[config.mk]
export PLATFORM = asap7
export DESIGN_NAME = ring_position_monitor
export DESIGN_NICKNAME = d
export VERILOG_FILES = /design/src/rtl/ring_position_monitor.sv
export SDC_FILE = /design/constraint.sdc
export NUM_CORES = 1
export LEC_CHECK = 0
export BUFFER_PORTS_ARGS = -buffer_cell BUFx2_ASAP7_75t_R
export CORE_AREA = 1 1 11 8.3
export CORNER = BC
export DETAILED_ROUTE_END_ITERATION = 10
export DIE_AREA = 0 0 12 9.3
export GPL_ROUTABILITY_DRIVEN = 0
export HOLD_SLACK_MARGIN = 15.0
export PLACE_DENSITY = 0.48
export SKIP_LAST_GASP = 1
export SLEW_MARGIN = 5
export SYNTH_ARGS = -nofsm -noshare
export SYNTH_HDL_FRONTEND = slang
export SYNTH_SLANG_ARGS = --single-unit
[constraint.sdc]
# times in ps, capacitances in fF
create_clock -name clk -period 215 [get_ports clk]
set_clock_uncertainty 5 [all_clocks]
set_input_delay 21.5 -clock clk [delete_from_list [all_inputs] [get_ports clk]]
set_output_delay 21.5 -clock clk [all_outputs]
set_load 5 [all_outputs]
[src/rtl/ring_position_monitor.sv]
// Tracks a one-hot ring counter: encodes the hot bit, checks single-step motion
// in the commanded direction, counts revolutions and records faults.
//
// state | meaning
// SYNC  | waiting for a clean one-hot sample to lock onto
// TRACK | locked; every sample is checked against the expected position
module ring_position_monitor #(
  parameter int WIDTH = 8,
  parameter int REV_W = 8,
  parameter int ERR_W = 4,
  localparam int IDX_W = $clog2(WIDTH)
) (
  input  logic             clk,
  input  logic             rst,
  input  logic [WIDTH-1:0] ring,
  input  logic             step,
  input  logic             dir,
  input  logic             clr_err,
  output logic [IDX_W-1:0] idx,
  output logic             idx_valid,
  output logic             rev_tick,
  output logic [REV_W-1:0] rev_count,
  output logic             err_onehot,
  output logic             err_seq,
  output logic [ERR_W-1:0] err_count
);

  typedef enum logic {SYNC = 1'b0, TRACK = 1'b1} state_t;

  state_t           state_q, state_d;
  logic [IDX_W-1:0] idx_q, idx_d;
  logic             rev_tick_q, rev_tick_d;
  logic [REV_W-1:0] rev_count_q, rev_count_d;
  logic             err_onehot_q, err_onehot_d;
  logic             err_seq_q, err_seq_d;
  logic [ERR_W-1:0] err_count_q, err_count_d;

  logic             onehot_ok;
  logic [IDX_W-1:0] new_idx;
  logic [IDX_W-1:0] expected;
  logic             wraps;
  logic             fault_oh, fault_seq;

  // Exactly one bit set: non-zero and clearing the lowest set bit leaves zero.
  assign onehot_ok = (ring != '0) && ((ring & (ring - WIDTH'(1))) == '0);

  always_comb begin
    new_idx = '0;
    for (int i = 0; i < WIDTH; i++) begin
      if (ring[i]) new_idx = IDX_W'(i);
    end
  end

  // WIDTH is a power of two, so modulo arithmetic is plain IDX_W-bit wrap.
  assign expected = dir ? (idx_q - IDX_W'(1)) : (idx_q + IDX_W'(1));
  assign wraps    = dir ? (idx_q == '0) : (idx_q == IDX_W'(WIDTH - 1));

  always_comb begin
    state_d     = state_q;
    idx_d       = idx_q;
    rev_tick_d  = 1'b0;
    rev_count_d = rev_count_q;
    fault_oh    = 1'b0;
    fault_seq   = 1'b0;
    case (state_q)
      SYNC: begin
        if (onehot_ok) begin
          state_d = TRACK;
          idx_d   = new_idx;
        end
      end
      TRACK: begin
        if (!onehot_ok) begin
          fault_oh = 1'b1;
          state_d  = SYNC;
        end else if (step) begin
          idx_d = new_idx;
          if (new_idx == expected) begin
            if (wraps) begin
              rev_tick_d  = 1'b1;
              rev_count_d = rev_count_q + REV_W'(1);
            end
          end else begin
            fault_seq = 1'b1;
          end
        end else if (new_idx != idx_q) begin
          fault_seq = 1'b1;
          idx_d     = new_idx;
        end
      end
      default: state_d = SYNC;
    endcase
  end

  // A fault in the same cycle as a clear survives the clear as a fresh count of one.
  always_comb begin
    err_onehot_d = err_onehot_q;
    err_seq_d    = err_seq_q;
    err_count_d  = err_count_q;
    if (clr_err) begin
      err_onehot_d = fault_oh;
      err_seq_d    = fault_seq;
      err_count_d  = (fault_oh || fault_seq) ? ERR_W'(1) : '0;
    end else begin
      err_onehot_d = err_onehot_q | fault_oh;
      err_seq_d    = err_seq_q | fault_seq;
      if ((fault_oh || fault_seq) && !(&err_count_q)) begin
        err_count_d = err_count_q + ERR_W'(1);
      end
    end
  end

  always_ff @(posedge clk) begin
    if (rst) begin
      state_q      <= SYNC;
      idx_q        <= '0;
      rev_tick_q   <= 1'b0;
      rev_count_q  <= '0;
      err_onehot_q <= 1'b0;
      err_seq_q    <= 1'b0;
      err_count_q  <= '0;
    end else begin
      state_q      <= state_d;
      idx_q        <= idx_d;
      rev_tick_q   <= rev_tick_d;
      rev_count_q  <= rev_count_d;
      err_onehot_q <= err_onehot_d;
      err_seq_q    <= err_seq_d;
      err_count_q  <= err_count_d;
    end
  end

  assign idx        = idx_q;
  assign idx_valid  = (state_q == TRACK);
  assign rev_tick   = rev_tick_q;
  assign rev_count  = rev_count_q;
  assign err_onehot = err_onehot_q;
  assign err_seq    = err_seq_q;
  assign err_count  = err_count_q;

endmodule

==> impl_metrics.yaml, run 1 <==
drt:
  drc: 0
  vias: 1649
  routed_via_density: 5.83
  first_iter_violations: 41
  dr.max_layer_used: "M5"
  wl_m3_um: 166
  wl_m4_um: 22
  drtPass1Iterations: 3
  drt-total-wl_um: 425
  wl_per_cell_um: 1.50
  final_antenna_net_count: 0
  wl_m2_um: 212
timing:
  rsz0062_at_grt: "yes"
  hold_viol_final: 0
  fin_crit_sh_pct: 105
  tightest_slew_ps: 62.5
  fmax_ghz: 4.42
  drv_slew: 0
  setup_slack_ps: -11.2
  hold_slack_ps: 17.5
  setup_viol: 9
  min_period_ps: 226
  slew_headroom_pct: 80.5
clocking:
  numClockSinks: 19
  cts_buffers: 3
  ctsLongestPathBuffers: 2
  tritoncts: "built"
  htreeDepth: 1
  clock_latency_ps: 34
  cts_root_buf: "BUFx2"
  clk_pin_slew_ps: 25
worst_setup_path:
  crit_arrival_ps: 249
  crit_required_ps: 238
  endpoint_kind: "flip-flop"
  crit_type: "flip-flop to flip-flop"
  worst-path-max-fanout: 6
  crit_path_start_kind: "flip-flop"
synth:
  yosys.area_share.simple_pct: 30.1
  yosys.cell_types.count: 34
  synth_warnings: 1
  synth_comb_area_leader: "simple AND/OR/NAND/NOR gates"
  ys_seq_area_share_pct: 27.1
  synth_seq_cells: 19
  synthAdderAreaFrac_pct: 0
  synth.avg_cell_area_um2: 0.122
  synthCells: 168
  synth_compound_area_share_pct: 27.9
  synth-xor-area-share_pct: 5.56
  async_reset_ff_share_pct: 0
  synth_nets: 181
  netlist_area_um2: 20.5
  synth_ff_type: "DFFHQNx1"
global_routing:
  grt_use_total_pct: 4.83
  first_global_vias: 1564
  grt_overflow: 0
  grt_max_degree: 13
  grt_pass1_wl_um: 708
min_path:
  hp-class: "primary input to flip-flop"
finish:
  drive_above_1_share_pct: 49.4
  final_common_cell: "BUFx2"
  final_cell_mix: "BUFx2 (39), BUFx3 (26), INVx1 (24)"
  area_growth_pct: 32.6
  diodes: 0
  nets: 245
  final_util_pct: 38.9
  fin_cells: 283
power:
  pwr-share-seq_pct: 51.6
  power_mw: 0.258
  p_sw_share_pct: 27.7
  irDropWorstVdd_mv: 2.82
  switchingPower_mw: 0.0713
  leakage_nw: 18.1
  pwr-share-clk_pct: 26.3
  combinationalPowerShare_pct: 22.1
  internal-power_mw: 0.186
  p_per_area_nw_per_um2: 9500
die:
  io_pins: 32
  die_x_um: 12
  rows: 26
  dieArea_um2: 112
  fp.coreArea_um2: 69.8
  fp.dieH_um: 9.30
  initial_core_util_pct: 29.3
flow_run:
  maxCapViolations: 0
placed_design:
  portBuffers: 31
  place_ws_ps: -18.9
  placed_cells: 274
  dp_hpwl_um: 353
run_status:
  violations: "setup timing"
  outcome: "finished with violations"
==> what timing repair did <==
action                                  in CTS  in global routing
setup buffers                                1                  0
endpoints found under the setup margin      12                 15
cloned                                       0                  0
pin swaps                                    8                  3
hold buffers                                 4                  0
hold endpoints to repair                     8                  0
gates resized for setup                      3                  0
==> synth_stat cells (2+ instances only) <==
cell type  instances  share of area, %
AOI21x1            5               2.9
OR5x1              3               1.7
OA211x2            7               4.0
DFFHQNx1          19                27
XNOR2x2            5               3.9
AO211x2            2               2.3
OR3x1             11               4.7
OA21x2             4               2.0
BUFx6f             3               2.1
OAI21x1            5               2.9
OR4x1              5               2.5
BUFx2              3               1.1
AO21x1            11               4.7
OR2x2              9               3.8
AND3x1             4               1.7
NAND2x1           10               4.3
NOR2x1            10               4.3
AND2x2             6               2.6
INVx1             25               5.3
AOI211x1           6               5.1
AO221x2            2               1.6
==> worst max-delay path, stage by stage, from the launching register on <==
cell	delay, ps
DFFHQNx1	45
BUFx3	19
INVx4	6
OR3x1	18
OA211x2	27
AO21x1	17
OR5x2	43
OR4x1	30
NAND2x1	9
==> cells by family (layout without fill, tap and decap cells) <==
| family | Yosys count | count (layout) |
|---|---|---|
| and+or+nand+nor | 64 | 64 |
| AOI/OAI and AO/OA | 45 | 45 |
| buffers and inverters | 33 | 96 |
| DFF | 19 | 19 |
| xor gates and xnor gates | 7 | 7 |
==> stage by stage <==
| stage | cell area (µm²) | setup TNS [ps] |
|---|---|---|
| after CTS | 27.1 | -49.2 |
| after floorplan | 20.5 | -43.9 |
| after global placement | 26.4 | -161 |
| final | 27.1 | -48.3 |
| after global routing | 27.1 | -124 |
| after detailed placement | 26.4 | -166 |
==> metal layers <==
metal / track usage [%] / vias up
M4: 1.64 / 23
M5: 2.06 / 0
M2: 12.6 / 865
M3: 7.47 / 56
M6: 0 / 0
M1: - / 705
M7: 0 / -
==> power groups by stage <==
stage / sequential [mW] / combinational (mW) / clock (mW)
after global placement: 0.139 / 0.0555 / 0
after global routing: 0.133 / 0.0596 / 0.0728
after CTS: 0.133 / 0.0571 / 0.0697
after detailed placement: 0.139 / 0.0553 / 0
after floorplan: 0.138 / 0.0339 / 0
final: 0.133 / 0.0570 / 0.0677
==> worst paths after layout <==
kind,from,to,slack (ps),depth (start not counted)
min reg2reg,rev_count[2],rev_count[2],38,1
max,idx[0],rev_count[7],-11,8
min,clr_err,err_count[1],17,4
max reg2reg,idx[0],rev_count[7],-11,8
==> area by class of cell <==
type / instances / area (µm²)
Clock buffer: 4 / 0.292
Sequential cell: 19 / 5.54
Tap cell: 52 / 1.52
Inverter: 26 / 1.20
Timing Repair Buffer: 66 / 5.55
Fill cell: 366 / 42.6
Multi-Input combinational cell: 116 / 13.0
==> flip-flops by register name, summed over array words and instances (netlist names) <==
signal      cells
err_onehot      1
rev_count       8
idx             3
err_count       4
err_seq         1
rev_tick        1
idx_valid       1
Power figures use the tool's default switching activity.
==> inputs of run 2 (changes only) <==
MAX_ROUTING_LAYER = M5   (was not set)
PLACE_DENSITY = 0.49   (was 0.48)
==> run 2 against run 1 <==
  * First-iteration DRC count shrank 9.8%
  * Total power shrank 0.59%
  * Critical path depth grew 1
  * Maximum frequency grew 0.73%
  * Register-to-register slack gained 2 ps
  * The run still ends with setup timing unresolved
  * Sequential cell count is the same
  * Clock power shrank 2%
  * Sequential power is essentially flat
  * Sequential share of layout area shrank 0.25 points
  * Clock-buffer cell count is the same
  * Global-route usage grew 1.4 points
  * Cell count grew 0.71%
==> impl_metrics.yaml, run 2 (synthesis gave the netlist of run 1 again) <==
global_routing:
  grt_pass1_wl_um: 717
  first_global_vias: 1626
  grt_max_degree: 13
  grt_use_total_pct: 6.24
  grt_overflow: 0
placed_design:
  portBuffers: 31
  dp_hpwl_um: 353
power:
  pwr-share-seq_pct: 51.9
  pwr-share-clk_pct: 25.9
  combinationalPowerShare_pct: 22.2
  internal-power_mw: 0.186
  leakage_nw: 18.8
  p_per_area_nw_per_um2: 9330
  switchingPower_mw: 0.0699
  p_sw_share_pct: 27.3
  irDropWorstVdd_mv: 2.56
  power_mw: 0.256
finish:
  fillers: 366
  drive_above_1_share_pct: 49.4
  nets: 247
  final_cell_mix: "BUFx2 (39), BUFx3 (25), INVx1 (24)"
  largest_reg_flops: 8
  final_common_cell: "BUFx2"
  area_growth_pct: 34.3
  diodes: 0
  final_util_pct: 39.4
die:
  fp.coreArea_um2: 69.8
  dieArea_um2: 112
  io_pins: 32
  die_x_um: 12
  fp.dieH_um: 9.30
  initial_core_util_pct: 29.3
  rows: 26
clocking:
  clock_latency_ps: 34
  clk_pin_slew_ps: 25
  htreeDepth: 1
  numClockSinks: 19
  tritoncts: "built"
  cts_root_buf: "BUFx2"
  ctsLongestPathBuffers: 2
  cts_buffers: 3
timing:
  setup_viol: 12
  slew_headroom_pct: 80.1
  rsz0062_at_grt: "yes"
  fmax_ghz: 4.45
  hold_viol_final: 0
  tightest_slew_ps: 63.6
  fin_crit_sh_pct: 104
  drv_slew: 0
  setup_slack_ps: -9.53
  min_period_ps: 225
drt:
  first_iter_violations: 37
  vias: 1673
  final_antenna_net_count: 0
  drt-total-wl_um: 425
  routed_via_density: 5.87
  drc: 0
  wl_per_cell_um: 1.49
  drtPass1Iterations: 3
worst_setup_path:
  cp_cell_sequence: "BUFx3 > INVx4 > OR3x1 > OA211x2 > BUFx6f > AOI211x1 > AO211x2 > AO21x1 > OA211x2"
  crit_required_ps: 238
  worst-path-max-fanout: 4
  crit_path_start_kind: "flip-flop"
  crit_arrival_ps: 247
  crit_type: "flip-flop to flip-flop"
  critPathSlowestCell: "DFFHQNx1"
  critical-path-max-stage-delay_ps: 47
  path_common_cell: "OA211x2"
  crit_family: "compound AO/OA/AOI/OAI gates"
  path_buf_inv: 3
  endpoint_kind: "flip-flop"
flow_run:
  maxCapViolations: 0
run_status:
  violations: "setup timing"
  outcome: "finished with violations"
min_path:
  hp-class: "primary input to flip-flop"
-- run 2: repair_timing --
item | CTS | global route
gates resized for setup | 4 | 1
setup buffers | 2 | 2
hold endpoints to repair | 8 | 0
pin swaps | 8 | 6
hold buffers | 4 | 0
setup endpoints to repair | 11 | 15
-- run 2: worst paths after layout --
kind	slack, ps	depth (start not counted)	from	endpoint
worst min register to register	38	1	rev_count[2]	rev_count[2]
worst max register to register	-10	9	idx[0]	err_count[0]
worst min-delay path	18	4	clr_err	err_count[1]
worst max-delay path	-10	9	idx[0]	err_count[0]
-- run 2: layout make-up --
type | count | area, µm² | share of cell area, %
well taps | 52 | 1.52 | 5.52
flip-flops and latches | 19 | 5.54 | 20.2
repair buffers | 68 | 5.90 | 21.5
inverters | 26 | 1.20 | 4.35
clock buffers | 4 | 0.292 | 1.06
multi-input cells | 116 | 13.0 | 47.4
-- run 2: power groups by stage --
stage | clock network [mW] | registers, mW | logic [mW]
finish | 0.0663 | 0.133 | 0.0569
global route | 0.0721 | 0.133 | 0.0594
CTS | 0.0688 | 0.133 | 0.0572
detailed placement | 0 | 0.139 | 0.0546
global placement | 0 | 0.139 | 0.0548
floorplan | 0 | 0.138 | 0.0339
-- run 2: tightest hold or removal path, stage by stage --
cell and delay, ps:
BUFx2 10, BUFx2 17, OAI22x1 7, AO21x1 15
-- run 2: routing by layer --
layer	vias up	wire length, µm	global-route usage (%)
M7	-	0	-
M2	876	214	12.4
M1	711	-	-
M5	0	18	1.53
M4	23	19	1.33
M3	63	172	8.24
M6	0	0	-
-- run 2: stage by stage --
stage / cell area (µm²) / instances / hold WS, ps / setup WS, ps / setup TNS (ps)
CTS: 27.2 / 283 / 17.4 / -10.9 / -73.6
global route: 27.5 / 285 / 18.8 / -16.2 / -156
floorplan: 20.5 / 168 / 32.7 / -14.6 / -43.9
detailed placement: 26.3 / 273 / 37.2 / -17.1 / -144
finish: 27.5 / 285 / 17.7 / -9.53 / -67.3
global placement: 26.3 / 273 / 37.0 / -16.0 / -134
==> inputs of run 3 (changes only) <==
CORE_AREA = 1 1 10.3 7.7   (was 1 1 11 8.3)
DIE_AREA = 0 0 11.3 8.7   (was 0 0 12 9.3)
PLACE_DENSITY = 0.56   (was 0.49)
RECOVER_POWER = 100   (was not set)
==> run 3 against run 2 <==
  * The run still ends with setup timing unresolved
  * Sequential power is essentially flat
  * First-iteration DRC count shrank 38%
  * Sequential share of layout area grew 0.40 points
  * Core utilization grew 5.6 points
  * Critical path depth shrank 1
  * Setup slack lost 2.0 ps
  * Die area shrank 12%
  * Total power grew 1.1%
  * Critical path type unchanged
  * Largest power group unchanged
==> impl_metrics.yaml, run 3 (synthesis gave the netlist of run 1 again) <==
run_status:
  outcome: "finished with violations"
  violations: "setup timing"
clocking:
  cts_buffers: 3
  cts_root_buf: "BUFx2"
  clock_latency_ps: 34
  ctsLongestPathBuffers: 2
  clk_pin_slew_ps: 26
  tritoncts: "built"
  htreeDepth: 1
  numClockSinks: 19
finish:
  final_cell_mix: "BUFx2 (44), BUFx3 (26), INVx1 (24)"
  final_area_um2: 26.9
  fin_cells: 281
  fillers: 324
  diodes: 0
  largest_reg_flops: 8
  area_growth_pct: 31.6
  drive_above_1_share_pct: 49.4
  final_common_cell: "BUFx2"
  nets: 247
worst_setup_path:
  crit_path_start_kind: "flip-flop"
  endpoint_kind: "flip-flop"
  crit_required_ps: 237
  crit_type: "flip-flop to flip-flop"
  worst-path-max-fanout: 6
  crit_arrival_ps: 249
placed_design:
  place_area_um2: 26.1
  portBuffers: 31
  dp_hpwl_um: 339
  placed_cells: 269
timing:
  fin_crit_sh_pct: 105
  setup_viol: 10
  hold_viol_final: 0
  fmax_ghz: 4.41
  hold_slack_ps: 17.5
  rsz0062_at_grt: "yes"
  setup_slack_ps: -11.5
  min_period_ps: 227
  tightest_slew_ps: 64.0
  slew_headroom_pct: 80.0
  drv_slew: 0
flow_run:
  maxCapViolations: 0
power:
  p_per_area_nw_per_um2: 9620
  irDropWorstVdd_mv: 2.59
  leakage_nw: 17.6
drt:
  first_iter_violations: 23
  routed_via_density: 6.04
  drt-total-wl_um: 413
  vias: 1696
  drc: 0
  drtPass1Iterations: 2
  wl_per_cell_um: 1.47
  final_antenna_net_count: 0
global_routing:
  grt_overflow: 0
  grt_max_degree: 13
  first_global_vias: 1547
  grt_use_total_pct: 6.96
  grt_pass1_wl_um: 685
min_path:
  hp-class: "primary input to flip-flop"
die:
  io_pins: 32
  fp.dieH_um: 8.70
  dieArea_um2: 98.3
  fp.coreArea_um2: 59.8
  die_x_um: 11.3
  initial_core_util_pct: 34.2
  rows: 24
==> run 3: final cells by class <==
cell class / count / area [µm²] / share of cell area, %
clock buffer: 4 / 0.292 / 1.08
inverter: 26 / 1.20 / 4.44
multi-input combinational: 116 / 13.0 / 48.3
sequential: 19 / 5.54 / 20.6
tap: 48 / 1.40 / 5.20
timing repair buffer: 68 / 5.48 / 20.4
==> run 3: final timing paths <==
check / startpoint / end / slack (ps) / cells after the start
min: clr_err / err_count[1] / 18 / 4
max: idx[0] / rev_count[7] / -12 / 8
min reg2reg: rev_count[2] / rev_count[2] / 38 / 1
max reg2reg: idx[0] / rev_count[7] / -12 / 8
==> run 3: metal layers <==
metal	vias to the layer above	GRT usage, %	routed length (µm)
M3	85	8.62	171
M4	30	2.17	32
M7	-	-	0
M5	0	1.46	17
M1	711	-	-
M6	0	-	0
M2	870	14.2	192
==> run 3: timing repair <==
action | CTS | global route
resized for setup | 2 | 0
gates cloned | 0 | 0
endpoints found under the setup margin | 12 | 15
endpoints found under the hold margin | 8 | 1
pin swaps | 5 | 5
setup buffers | 0 | 3
hold buffers | 4 | 1
==> run 3: critical path: stages (launching register included) <==
cell and delay, ps:
DFFHQNx1 47, BUFx3 18, INVx4 5, OR3x1 18, OA211x2 27, AO21x1 17, OR5x2 42, OR4x1 30
NAND2x1 8
==> run 3: through the flow <==
| stage | setup WS (ps) | TNS (ps) | utilization [%] | power (mW) |
|---|---|---|---|---|
| 2_1_floorplan | -14.6 | -43.9 | - | 0.172 |
| 3_3_place_gp | -17.5 | -154 | 43.5 | 0.194 |
| 3_5_place_dp | -19.0 | -160 | 43.5 | 0.193 |
| 4_1_cts | -12.1 | -58.0 | 44.6 | 0.258 |
| 5_1_grt | -17.6 | -143 | 45.0 | 0.266 |
| 6_report | -11.5 | -61.5 | 45.0 | 0.259 |
==> run 3: where the power goes <==
part	internal (mW)	switching [mW]	leakage, nW	total, mW
clock	0.0249	0.0440	0.174	0.0690
sequential	0.133	0.000354	3.14	0.133
combinational	0.0289	0.0281	14.3	0.0570
